## src/rtl/fifo_upsizer.sv

```systemverilog
// ============================================================================
// Module      : fifo_upsizer
// Description : Packs RATIO show-ahead FIFO words into one wide masked word,
//               with explicit flush, idle-timeout flush and valid/ack output.
// Revision    : 1.0 - initial release
// ============================================================================
`default_nettype none

module fifo_upsizer #(
    parameter int IN_WIDTH = 16,
    parameter int RATIO    = 4,
    parameter int TIMEOUT  = 15
) (
    input  logic                         CLK,
    input  logic                         RESET,
    input  logic [IN_WIDTH-1:0]          FifoQ,
    input  logic                         FifoEmpty,
    output logic                         FifoRdreq,
    input  logic                         Flush,
    output logic [IN_WIDTH*RATIO-1:0]    OutData,
    output logic [RATIO-1:0]             OutMask,
    output logic                         OutValid,
    input  logic                         OutAck,
    output logic                         Idle
);

    localparam int c_LW   = (RATIO > 1) ? $clog2(RATIO) : 1;
    localparam int c_FW   = $clog2(RATIO + 1);
    localparam int c_OW   = IN_WIDTH * RATIO;
    localparam logic [c_LW-1:0] c_LAST = c_LW'(RATIO - 1);

    logic [c_LW-1:0]  lane_q,       lane_d;
    logic [c_OW-1:0]  asm_q,        asm_d;
    logic [c_OW-1:0]  out_data_q,   out_data_d;
    logic [RATIO-1:0] out_mask_q,   out_mask_d;
    logic             out_valid_q,  out_valid_d;
    logic             flush_pend_q, flush_pend_d;

    logic             w_last_lane;
    logic             w_out_free;
    logic             w_pop;
    logic [c_FW-1:0]  w_fill;
    logic             w_flush_eff;
    logic             w_emit;
    logic             w_tmo_hit;
    logic [c_OW-1:0]  w_asm_pop;
    logic [RATIO-1:0] w_fill_mask;

    always_comb begin
        w_last_lane = (lane_q == c_LAST);
        w_out_free  = ~out_valid_q | OutAck;
        // Gated by reset so the FIFO is never drained while held in reset.
        w_pop       = RESET & ~FifoEmpty & (~w_last_lane | w_out_free);
        w_fill      = c_FW'(lane_q) + c_FW'(w_pop);
        w_flush_eff = Flush | flush_pend_q;
        w_emit      = w_out_free & ((w_pop & w_last_lane) |
                                    (w_flush_eff & (w_fill != '0)));

        w_asm_pop = asm_q;
        for (int i = 0; i < RATIO; i++) begin
            if (w_pop && (lane_q == c_LW'(i)))
                w_asm_pop[i*IN_WIDTH +: IN_WIDTH] = FifoQ;
            w_fill_mask[i] = (c_FW'(i) < w_fill);
        end
    end

    // Assembly is cleared on emit, so lanes above the fill point stay zero.
    always_comb begin
        lane_d       = w_fill[c_LW-1:0];
        asm_d        = w_asm_pop;
        out_data_d   = out_data_q;
        out_mask_d   = out_mask_q;
        out_valid_d  = out_valid_q & ~OutAck;
        flush_pend_d = (w_flush_eff & (w_fill != '0)) | w_tmo_hit;
        if (w_emit) begin
            lane_d       = '0;
            asm_d        = '0;
            out_data_d   = w_asm_pop;
            out_mask_d   = w_fill_mask;
            out_valid_d  = 1'b1;
            flush_pend_d = 1'b0;
        end
    end

    always_ff @(posedge CLK or negedge RESET) begin
        if (!RESET) begin
            lane_q       <= '0;
            asm_q        <= '0;
            out_data_q   <= '0;
            out_mask_q   <= '0;
            out_valid_q  <= 1'b0;
            flush_pend_q <= 1'b0;
        end else begin
            lane_q       <= lane_d;
            asm_q        <= asm_d;
            out_data_q   <= out_data_d;
            out_mask_q   <= out_mask_d;
            out_valid_q  <= out_valid_d;
            flush_pend_q <= flush_pend_d;
        end
    end

    generate
        if (TIMEOUT > 0) begin : g_timer
            localparam int c_TW = $clog2(TIMEOUT + 1);
            localparam logic [c_TW-1:0] c_TMO = c_TW'(TIMEOUT);
            logic [c_TW-1:0] timer_q, timer_d;

            always_comb begin
                timer_d = timer_q;
                if (w_pop || w_emit || (lane_q == '0))
                    timer_d = '0;
                else if (timer_q != c_TMO)
                    timer_d = timer_q + 1'b1;
            end

            assign w_tmo_hit = (timer_d == c_TMO);

            always_ff @(posedge CLK or negedge RESET) begin
                if (!RESET)
                    timer_q <= '0;
                else
                    timer_q <= timer_d;
            end
        end else begin : g_no_timer
            assign w_tmo_hit = 1'b0;
        end
    endgenerate

    assign FifoRdreq = w_pop;
    assign OutData   = out_data_q;
    assign OutMask   = out_mask_q;
    assign OutValid  = out_valid_q;
    assign Idle      = (lane_q == '0) & ~out_valid_q & ~flush_pend_q;

endmodule

`default_nettype wire

```

## config.mk

```make
export PLATFORM = asap7
export DESIGN_NAME = fifo_upsizer
export DESIGN_NICKNAME = d
export VERILOG_FILES = /design/src/rtl/fifo_upsizer.sv
export SDC_FILE = /design/constraint.sdc
export NUM_CORES = 1
export LEC_CHECK = 0
export BUFFER_PORTS_ARGS = -buffer_cell BUFx2_ASAP7_75t_R
export CORE_MARGIN = 0.75
export CORE_UTILIZATION = 35
export CORNER = BC
export CTS_BUF_LIST = BUFx16f_ASAP7_75t_R
export DETAILED_ROUTE_END_ITERATION = 10
export GPL_ROUTABILITY_DRIVEN = 0
export PLACE_DENSITY = 0.52
export SLEW_MARGIN = 0
export SYNTH_ARGS = -nofsm -noshare
export SYNTH_HDL_FRONTEND = slang
export SYNTH_SLANG_ARGS = --single-unit
```

## constraint.sdc

```tcl
# times in ps, capacitances in fF
create_clock -name CLK -period 280 [get_ports CLK]
set_input_delay 28 -clock CLK [delete_from_list [all_inputs] [get_ports CLK]]
set_output_delay 28 -clock CLK [all_outputs]
set_load 2 [all_outputs]
```

==> results by stage, run 1 <==
Detailed routing:
- The violation count after the first detailed-routing iteration is 160.
- The number of routed nets with antenna violations is 0.
- The total iterations of the first detailed-routing run is 4.
- The via count of the routed design is 7176.
- After detailed routing, the average wire length per cell comes to roughly 2.3 um.
- The via-per-instance ratio is 6.987.
- Summed over all layers, the routed wires come to 2344 um.
- After detailed routing, the number of remaining DRC violations is 0.

Setup path:
- The kind of cell with the highest combined delay along the critical path is buffers and inverters.
- The critical register-to-register path startpoint is lane_q[0].
- In this design, the stage delay of the slowest critical-path cell is between 50 and 60 ps.
- The slowest stage of the critical path belongs to the cell AND3x1_ASAP7_75t_R.
- The type of element launching the critical path is a register.
- The setup check on the worst reg-to-reg path leaves a slack of ~36 ps.
- Data arrives at the worst endpoint at between 200 and 300 ps.
- The capture instance of the worst register-to-register path is OutData[50].
- For the worst setup path, the data required time is just over 300 ps.
- The critical path is of the reg -> reg type.
- The critical path goes through BUFx3, INVx1, AND3x1, AO32x1, AO32x1.
- The number of cells traversed by the worst register-to-register path is 5.
- Among the stages of the critical path, the cell type that occurs most often is AO32x1_ASAP7_75t_R.
- Of all nets on the critical path, the largest fanout is 19.
- The endpoint class of the critical path is a register.
- Together, buffers and inverters on the worst path number 2.

Clock network:
- The clock reaches the later pin of the worst-skew pair after 51 ps.
- CTS placed an instance of BUFx16f_ASAP7_75t_R at the clock tree root.
- The maximum buffer depth of the clock tree is 2.
- For this design, the sink count on the clock tree is 140.
- The number of H-tree levels is 4.
- TritonCTS built the clock tree.
- The total clock buffers created by CTS is 17.
- Clock-pin slew was measured on the worst setup and hold paths at approximately 10 ps.

Floorplan:
- The floorplan die area is 339.7 sq um.
- The number of top-level pins is 92.
- The width of the die is roughly 18 um.
- The die span in y is 18.43 um.
- The region available for standard cell placement spans approximately 280 sq um.
- The number of standard-cell rows in the floorplan is between 60 and 70.
- The starting density of the core is between 30% and 40%.

Logic synthesis:
- Counting instances in the post-synthesis netlist gives the leading cell types as 140 x DFFASRHQNx1_ASAP7_75t_R, 123 x INVx1_ASAP7_75t_R, 49 x OA211x2_ASAP7_75t_R.
- For this run, the register share of the synthesized area comes to roughly 53%.
- The share of the synthesized area in the top cell type is a little over half.
- Synthesis instantiated 31 different standard cells from the library.
- Summing every instance area after synthesis gives ~100 sq um.
- The flip-flop and latch count after synthesis is 140.
- The prevailing post-synth register cell is DFFASRHQNx1_ASAP7_75t_R.
- After synthesis, the cell types taking the most area are DFFASRHQNx1_ASAP7_75t_R 53%, OA211x2_ASAP7_75t_R 5.7%, INVx1_ASAP7_75t_R 5.4%.
- For this run, the number of Yosys warnings is 1.
- The library cell occupying the most area in the post-synthesis netlist is DFFASRHQNx1_ASAP7_75t_R.
- After technology mapping, the gate count stands at 680.
- The fraction of registers with async set/reset is between 90% and 100%.
- The most common cell in the synthesized netlist is DFFASRHQNx1_ASAP7_75t_R.
- The mean cell area of the mapped netlist is around 0.15 sq um.

Timing:
- At the pin with the least slew margin, the transition time is roughly 150 ps.
- Derived from the worst setup path, the maximum achievable clock frequency is ~4100 MHz.
- The final clock skew is between 9 and 10 ps.
- Setup repair after global routing left no endpoint under its margin.
- Setup violations remaining at the end of the flow were counted as 0.
- The final-report hold violation count came to 0.
- The total negative setup slack is 0 ps.
- The final critical-path required period is 243.7 ps.
- After layout, the worst path uses 87.03% of the clock period.
- The max-slew violation count was 0.
- The worst pin sits at a relative slew slack of between 50 and 60%.

Global routing:
- Summed over all layers, the global routing overflow is 0.
- For this run, the total global-route usage over all layers was measured as roughly 8.5%.
- The first global-routing pass estimated 3599 um of wire.
- The maximum number of pins on one net before global-route repair is 60.
- The number of global-route vias before repair is 6329.

Finish:
- The fraction of layout cells with a size suffix above 1 is around 30%.
- Relative to the synthesized area, the layout overhead comes to 20.26%.
- The net count of the finished layout is between 900 and 1000.
- The count of inserted antenna diode cells is 0.

Placed design:
- The count of port buffers added during placement is 91.
- The total half-perimeter wirelength after legalization and detailed placement is 1572 um.

Pwr:
- In this run the power density over the cells is about 31000 nW/um^2.
- The worst voltage drop across the vdd grid is around 11 mV.
- The design draws 3732 uW.
- In this run the static leakage power is roughly 0.054 uW.

Min path:
- The worst hold-check path type is in -> async.

Outcome:
- The run finished with clean final reports.

Job:
- The number of max-capacitance violations reported is 0.
[report_power, final]
part,internal (uW),total [uW],switching [uW]
combinational,703,1610,910
sequential,1040,1160,126
clock,584,957,373
total,2320,3730,1410
[worst register-to-register path, stage by stage (launching register included)]
cell and delay [ps]:
DFFASRHQNx1_ASAP7_75t_R 50, BUFx3_ASAP7_75t_R 27, INVx1_ASAP7_75t_R 36, AND3x1_ASAP7_75t_R 59, AO32x1_ASAP7_75t_R 34, AO32x1_ASAP7_75t_R 18
[registers in the layout (all words and copies together) (netlist names)]
name / cells
flush_pend_q: 1
lane_q: 2
OutValid: 1
g_timer.timer_q: 4
asm_q: 64
OutMask: 4
OutData: 64
[cell usage in the layout, fill, tap and decap left out, drive strengths merged]
cell type,netlist,layout
DFFASRHQN,140,140
TIEHI,1,140
INV,124,137
BUF,63,133
AO21,54,54
OA211,49,49
AOI21,35,35
AND2,34,34
NOR2,34,34
AND5,32,32
AO32,32,32
OA21,21,21
OR4,20,20
OR2,17,17
NAND2,6,6
OAI21,4,4
OR3,3,3
AND3,3,3
AND4,2,2
OR5,1,1
AOI211,1,1
AO31,1,1
AOI22,1,1
NOR3,1,1
AO221,1,1
CKINVDC,0,1
[cell type report]
cell class	instances	area, sq um
well taps	124	3.616
repair buffers	116	9.142
multi-input cells	352	36.46
clock inverters	14	1.356
inverters	124	5.438
clock buffers	17	5.453
flip-flops and latches	140	53.07
tie cells	140	6.124
fillers	1459	162.3
[logic make-up (layout without fill, tap and decap cells)]
logic type / count (synthesis) / count (layout) / synth area share [%]
AO/OA/AOI/OAI: 199 / 199 / 21.59
flip-flops: 140 / 140 / 52.89
other: 1 / 140 / 0.04359
buffers and inverters: 187 / 271 / 10.72
AND/OR/NAND/NOR: 153 / 153 / 14.75
[worst max-delay path by stage]
stage / from / end / slack, ps / cells after the start
6_report: lane_q[0] / OutData[50] / 36 / 5
4_1_cts: lane_q[0] / OutData[61] / 41 / 5
2_1_floorplan: OutValid / OutData[34] / 79 / 6
5_1_grt: lane_q[0] / OutData[63] / 29 / 5
3_5_place_dp: FifoEmpty / g_timer.timer_q[1] / 46 / 6
3_3_place_gp: FifoEmpty / g_timer.timer_q[1] / 46 / 6
[repair_timing]
item	CTS	global route
setup buffers	0	0
hold endpoints to repair	11	0
resized for setup	0	0
setup endpoints to repair	0	0
hold buffers	3	0
[per-stage QoR]
stage	utilization [%]	area (sq um)	worst slack, ps	hold slack (ps)	std cells
after floorplan	-	106.4	79.38	11.10	819
after detailed placement	40.16	113.6	45.82	37.31	993
after global routing	42.65	120.7	28.76	8.149	1027
after CTS	42.65	120.7	40.84	7.087	1027
after global placement	40.16	113.6	46.39	37.58	993
final	42.65	120.7	36.32	9.712	1027
[per-layer routing]
| metal | global-route usage [%] | routed length [um] | vias to the layer above |
|---|---|---|---|
| M1 | - | - | 2611 |
| M2 | 21.78 | 1036 | 4127 |
| M3 | 15.56 | 1099 | 370 |
| M4 | 1.987 | 138 | 68 |
| M5 | 2.462 | 70 | 0 |
| M6 | 0 | 0 | 0 |
| M7 | 0 | 0 | - |
Power figures use the tool's default switching activity.
==> run 2, diff against run 1 <==
==> constraint.sdc (replaced) <==
# times in ps, capacitances in fF
create_clock -name CLK -period 280 [get_ports CLK]
set_input_delay 56 -clock CLK [delete_from_list [all_inputs] [get_ports CLK]]
set_output_delay 56 -clock CLK [all_outputs]
set_load 2 [all_outputs]
==> results by stage, run 2 (synthesis results as in run 1) <==
Outcome:
- The flow ran to the end, and the final reports show no timing, DRC or antenna violations.

Detailed routing:
- The average wire per standard cell is 2.298 um (+0.67%).
- The violation count after the first detailed-routing iteration is 217 (+36%).
- The DRC violation count after routing is 0 (unchanged).
- The aggregate routed wire length came to 2355 um (+0.47%).
- The via count of the routed design is 7180 (+0.056%).
- The number of routed nets with antenna violations was 0 (unchanged).
- The total iterations of the first detailed-routing run came to 3 (-1).
- The via-per-instance ratio is 7.005 (+0.25%).

Global routing:
- The number of global-route vias before repair came to 6413 (+1.3%).
- The maximum number of pins on one net before global-route repair is 84 (+40%).
- The first-pass GRT wire length is 3663 um (+1.8%).
- The overflow left after global routing is 0 (unchanged).
- The total global routing track utilization was 8.605% (+0.15 points).

Clock network:
- The tree is rooted in a BUFx16f_ASAP7_75t_R.
- The maximum buffer depth of the clock tree was 2 (unchanged).
- The number of H-tree levels was 4 (unchanged).
- The hold-fix buffer count after cts came to 0 (-3).
- The clock tree from TritonCTS is built.
- The post-cts repair resize count is 0 (unchanged).
- The clock transition at the registers of the reported paths was 10 ps (about the same).
- The clock insertion delay at the later pin of the skew report is 47 ps (-4 ps).
- The total clock buffers created by CTS is 17 (unchanged).
- The count of buffers added by post-CTS timing repair for setup is 0 (unchanged).
- The number of sinks driven by the clock tree is 140 (unchanged).

Timing:
- The total negative setup slack is 0 ps (unchanged).
- The final setup violation count is 0 (unchanged).
- The final clock skew is 4.030 ps (-5.583 ps).
- Setup repair after global routing left no endpoint under its margin.
- The period utilization is 91.42% (+4.4 points).
- The final critical-path required period was 256.0 ps (+12.29 ps).
- The highest clock rate came to 3907 MHz (-4.8%).
- The final-report hold violation count is 0 (unchanged).
- The worst path setup slack after routing is 24.04 ps (-12.29 ps).
- The max-slew violation count is 0 (unchanged).
- The slew at the pin closest to its max-slew limit came to 137.3 ps (-14.63 ps).
- The max-slew headroom at the worst pin was 57.10% (+4.6 points).

Job:
- The number of max-capacitance violations reported is 0 (unchanged).

Setup path:
- The highest fanout seen on the critical path was 15 (-4).
- The slack of the worst reg-to-reg path is 34 ps (-3 ps).
- The worst register-to-register path begins at lane_q[0].
- The type of element launching the critical path is a register.
- The data arrival at the endpoint of the critical path is 200 ps (-74 ps).
- The required time at the endpoint of the critical path is 224 ps (-87 ps).
- In this run the critical register-to-register path is captured at OutData[11].
- The endpoint class of the critical path is an output pin.
- The startpoint-to-endpoint class of the critical path is reg -> out.
- The number of cells traversed by the worst register-to-register path is 4 (-1).

Finish:
- The number of standard cells in the layout, taps in and fillers out came to 1025 (-0.19%).
- The top cell types in the final layout, fill and taps aside, are 140 x DFFASRHQNx1_ASAP7_75t_R, 140 x TIEHIx1_ASAP7_75t_R, 125 x INVx1_ASAP7_75t_R.
- The net count reported at finish is 909 (-0.33%).
- The count of inserted antenna diode cells is 0 (unchanged).
- The cell area after layout was 120.7 sq um (unchanged).
- The relative area change from synthesis to final layout is 20.26% (unchanged).
- The fraction of layout cells with a size suffix above 1 is 30.41% (-0.38 points).

Floorplan:
- The starting density of the core came to 35.46% (unchanged).
- The width of the die is 18.43 um (unchanged).
- The number of top-level pins is 92 (unchanged).
- The number of standard-cell rows in the floorplan is 62 (unchanged).
- The floorplan die area is 339.7 sq um (unchanged).
- The die span in y is 18.43 um (unchanged).
- The floorplan core area is 282.9 sq um (unchanged).

Placed design:
- The pre-CTS setup slack is 36.49 ps (-9.330 ps).
- The standard cell area after detailed placement is 114.0 sq um (+0.31%).
- The count of port buffers added during placement is 91 (unchanged).
- The total half-perimeter wirelength after legalization and detailed placement is 1588 um (+1.0%).
- The count of placed standard cells including taps was 993 (unchanged).

Pwr:
- The worst voltage drop across the vdd grid is 9.709 mV (-8.8%).
- The leakage power is 0.05414 uW (+0.69%).
- The power density of the placed cells came to 31090 nW/um^2 (+0.51%).

Min path:
- In this run the worst hold path is classified as in -> async.
## run 2: changes by cell type in the layout (fill, tap and decap cells not counted)
cell,before,now
INVx3_ASAP7_75t_R,3,1
INVx1_ASAP7_75t_R,123,125
CKINVDCx5p33_ASAP7_75t_R,1,0
INVx5_ASAP7_75t_R,2,5
INVx2_ASAP7_75t_R,4,3
BUFx3_ASAP7_75t_R,17,16
BUFx2_ASAP7_75t_R,93,90
BUFx24_ASAP7_75t_R,0,1
## run 2: how the worst max path moves through the flow
stage | start | end | slack [ps] | cells past startpoint
detailed placement | FifoEmpty | OutData[9] | 36 | 6
finish | lane_q[0] | FifoRdreq | 24 | 3
global placement | FifoEmpty | OutData[10] | 37 | 6
global route | lane_q[0] | FifoRdreq | 18 | 3
CTS | lane_q[0] | FifoRdreq | 22 | 3
floorplan | OutValid | OutData[34] | 79 | 6
## run 2: per-stage QoR
| stage | utilization, % | power (uW) | hold slack (ps) |
|---|---|---|---|
| 6_report | 42.65 | 3751 | 13.68 |
| 5_1_grt | 42.65 | 3890 | 12.10 |
| 4_1_cts | 42.65 | 3773 | 9.953 |
| 3_5_place_dp | 40.29 | 2810 | 37.83 |
| 3_3_place_gp | 40.29 | 2808 | 37.63 |
| 2_1_floorplan | - | 2482 | 36.03 |
## run 2: worst max-delay path, cell delays in order (launching register included)
cell                     delay [ps]
DFFASRHQNx1_ASAP7_75t_R          73
OR3x1_ASAP7_75t_R                33
OA211x2_ASAP7_75t_R              28
BUFx2_ASAP7_75t_R                18
## run 2: cell type report
class                      count  area, sq um
tap                          124        3.616
tie                          140        6.124
timing repair buffer         113        9.273
sequential                   140        53.07
clock buffer                  17        5.453
multi-input combinational    352        36.46
fill                        1500        162.3
clock inverter                15        1.225
inverter                     124        5.438
## run 2: power breakdown
group          total (uW)  internal [uW]  switching, uW
combinational        1620            720            897
sequential           1180           1040            142
clock                 956            582            374
total                3750           2340           1410
## run 2: metal layers
metal	part of all wire (%)	GRT usage, %	wire length, um	vias up
M6	0	0	0	0
M7	0	0	0	-
M5	3.3	2.858	78	0
M1	-	-	-	2606
M4	6.6	1.907	156	73
M2	44	22.35	1034	4140
M3	46	15.53	1084	361
==> run 3, diff against run 2 <==
Settings changed: ABC_AREA set to 1, CTS_BUF_LIST BUFx16f_ASAP7_75t_R to BUFx8_ASAP7_75t_R BUFx16f_ASAP7_75t_R, PLACE_DENSITY 0.52 to 0.53.
==> results by stage, run 3 <==
Timing:
- The max-slew headroom at the worst pin is 43.09% (-14 points).
- The period utilization came to 89.81% (-1.6 points).
- Setup repair after global routing left no endpoint under its margin.
- The max-slew violation count came to 0 (unchanged).
- The slew at the pin closest to its max-slew limit is 182.1 ps (+44.84 ps).
- The final-report hold violation count was 0 (unchanged).
- The highest clock rate is 3977 MHz (+1.8%).
- The final setup violation count came to 0 (unchanged).
- The final clock skew is 9.854 ps (+5.823 ps).
- The total negative setup slack is 0 ps (unchanged).
- The final critical-path required period is 251.5 ps (-4.492 ps).

Setup path:
- The highest fanout seen on the critical path was 5 (-10).
- The number of cells traversed by the worst register-to-register path is 7 (+3).
- The startpoint-to-endpoint class of the critical path is reg -> out.
- The worst register-to-register path ends at OutData[19].
- The most frequent cell on the critical path is NOR2x1_ASAP7_75t_R.
- In this run the critical register-to-register path is launched from lane_q[1].
- The worst setup path is launched from a register.
- The required time at the endpoint of the critical path is 224 ps (about the same).
- The endpoint class of the critical path is an output pin.
- The largest stage delay on the critical path is 54 ps (-19 ps).
- The slack of the worst reg-to-reg path is 36 ps (+2 ps).
- In this run the worst setup path terminates at FifoRdreq.
- Walking the worst path, the cells encountered are NOR2x1, AND2x2, NOR2x1, BUFx2.
- The data arrival at the endpoint of the critical path is 195 ps (-4 ps).
- Among all stages on the critical path, the largest delay is contributed by DFFASRHQNx1_ASAP7_75t_R.
- The critical path starts at lane_q[1].

Global routing:
- The number of global-route vias before repair is 5629 (-12%).
- The overflow left after global routing is 0 (unchanged).
- The maximum number of pins on one net before global-route repair is 81 (-3.6%).
- The total global routing track utilization is 7.532% (-1.1 points).
- The first-pass GRT wire length is 3024 um (-17%).

Finish:
- In the layout the commonest cells are 140 x DFFASRHQNx1_ASAP7_75t_R, 140 x TIEHIx1_ASAP7_75t_R, 115 x NOR2x1_ASAP7_75t_R.
- The cell area after layout is 115.1 sq um (-4.6%).
- The count of filler cells inserted in the layout is 1382 (-7.9%).
- The net count reported at finish is 867 (-4.6%).
- The count of inserted antenna diode cells was 0 (unchanged).
- The area taken by multi-input logic gates came to 33.72 sq um (-7.5%).
- From synthesis to final layout, the design area changed by 23.52%.
- The total area of sequential cells is 53.07 sq um (unchanged).
- The fraction of layout cells with a size suffix above 1 is 23.40% (-7.0 points).

Logic synthesis:
- After synthesis, the cell types taking the most area are DFFASRHQNx1_ASAP7_75t_R 57%, NOR2x1_ASAP7_75t_R 11%, AO21x1_ASAP7_75t_R 8.1%.
- Among all flip-flop cells after synthesis, the most frequent one is DFFASRHQNx1_ASAP7_75t_R.
- By instance count, the leading cell after synthesis is DFFASRHQNx1_ASAP7_75t_R.
- The mean cell area of the mapped netlist is 0.1515 sq um (+2.6%).
- The fraction of registers with async set/reset was 100.0% (unchanged).
- The count of warnings emitted by yosys is 1 (unchanged).
- The cell area after technology mapping is 93.15 sq um (-7.2%).
- The flip-flop and latch count after synthesis is 140 (unchanged).
- The share of the synthesized area in the top cell type is 56.97% (+4.1 points).
- The sequential-to-total area share from yosys stat is 56.97% (+4.1 points).
- The biggest area contributor in the post-synthesis netlist is DFFASRHQNx1_ASAP7_75t_R.
- The count of cell types in the netlist is 26 (-16%).
- The number of standard cells after synthesis is 615 (-9.6%).
- After synthesis, the most frequently instantiated cells are 140 x DFFASRHQNx1_ASAP7_75t_R, 115 x NOR2x1_ASAP7_75t_R, 86 x AO21x1_ASAP7_75t_R.

Pwr:
- The leakage power is 0.05259 uW (-2.9%).
- The worst voltage drop across the vdd grid came to 8.070 mV (-17%).
- The power density of the placed cells is 28630 nW/um^2 (-7.9%).
- The total power draw was 3295 uW (-12%).

Clock network:
- The number of sinks driven by the clock tree is 140 (unchanged).
- Clock tree synthesis selected as its root buffer the cell BUFx8_ASAP7_75t_R.
- The number of H-tree levels is 4 (unchanged).
- The total clock buffers created by CTS came to 17 (unchanged).
- The count of buffers added by post-CTS timing repair for setup was 0 (unchanged).
- The clock transition at the registers of the reported paths is 10 ps (about the same).
- The clock tree from TritonCTS is built.
- The clock insertion delay at the later pin of the skew report was 63 ps (+16 ps).
- The post-cts repair resize count is 0 (unchanged).
- The maximum buffer depth of the clock tree came to 2 (unchanged).
- The hold-fix buffer count after cts is 0 (unchanged).

Detailed routing:
- The total iterations of the first detailed-routing run came to 2 (-1).
- The aggregate routed wire length is 1891 um (-20%).
- The number of routed nets with antenna violations was 0 (unchanged).
- The DRC violation count after routing was 0 (unchanged).
- The via count of the routed design is 5964 (-17%).
- The average wire per standard cell is 1.932 um (-16%).
- The via-per-instance ratio is 6.092 (-13%).
- The violation count after the first detailed-routing iteration came to 69 (-68%).

Floorplan:
- The number of top-level pins is 92 (unchanged).
- The starting density of the core came to 35.26% (-0.20 points).
- The number of standard-cell rows in the floorplan is 60 (-3.2%).
- The floorplan core area is 264.2 sq um (-6.6%).
- The floorplan die area is 317.3 sq um (-6.6%).
- The die span in y was 17.81 um (-3.3%).
- The width of the die is 17.81 um (-3.3%).

Job:
- The number of max-capacitance violations reported is 0 (unchanged).

Placed design:
- The count of port buffers added during placement is 91 (unchanged).
- The standard cell area after detailed placement is 108.4 sq um (-4.9%).
- The total half-perimeter wirelength after legalization and detailed placement is 1284 um (-19%).

Min path:
- The path class of the tightest hold or removal check is in -> reg.

Outcome:
- The flow ran to the end, and the final reports show no timing, DRC or antenna violations.
==> run 3: changes by cell type after synthesis, sizes merged, moves of 30 or more <==
cell and delta:
AO32 -32, NOR2 +83, AOI21 -33, OA211 -48, OAI21 +31, AND5 -32, BUF -30, AO21 +32
INV -45, NAND2 +50
==> run 3: how the worst min path moves through the flow <==
stage	startpoint	to	slack, ps	cells after the start
4_1_cts	OutAck	OutValid	19	3
3_3_place_gp	OutMask[0]	OutMask[0]	38	1
6_report	OutAck	OutValid	17	3
3_5_place_dp	OutMask[0]	OutMask[0]	38	1
2_1_floorplan	OutMask[0]	OutMask[0]	36	1
5_1_grt	OutAck	OutValid	16	3
==> run 3: kinds of logic (layout without fill, tap and decap cells) <==
family,Yosys count,after routing,share of synthesized area (%)
compound gates,143,143,14.99
xor+xnor,1,1,0.1722
simple gates,218,218,21.04
other cells,1,140,0.04696
flops,140,140,56.97
buf+inv,112,217,6.777
==> run 3: per-stage QoR <==
stage	util [%]	hold WS [ps]	worst slack, ps	cells
6_report	43.55	17.15	28.53	979
5_1_grt	43.55	16.28	23.25	979
4_1_cts	43.55	19.13	31.93	979
3_5_place_dp	41.02	38.10	43.67	947
3_3_place_gp	41.02	38.15	48.37	947
2_1_floorplan	-	36.03	76.07	754
==> run 3: per-layer routing <==
metal | GRT usage, % | routed length [um] | up-vias
M4 | 2.231 | 126 | 63
M2 | 17.95 | 785 | 3411
M6 | 0 | 0 | 0
M1 | - | - | 2219
M5 | 2.197 | 53 | 0
M7 | 0 | 0 | -
M3 | 14.72 | 925 | 271
==> run 3: final cells by class <==
cell class	instances	area share (%)
tie cells	140	5.322
repair buffers	106	7.324
clock buffers	20	5.068
well taps	120	3.041
inverters	79	3.054
multi-input cells	362	29.31
flip-flops and latches	140	46.12
clock inverters	12	0.7603
==> run 3: report_power, final <==
part	switching (uW)	internal, uW	leakage [uW]	total (uW)
sequential	84.2	949	0.0146	1030
combinational	802	490	0.0316	1290
clock	354	615	0.00641	969
total	1240	2050	0.0526	3290
==> run 3: worst max-delay path, delay by kind of cell (launching register included) <==
| family | cells | cell delay (ps) |
|---|---|---|
| and+or+nand+nor | 3 | 61 |
| DFF | 1 | 54 |
| buffers and inverters | 1 | 18 |
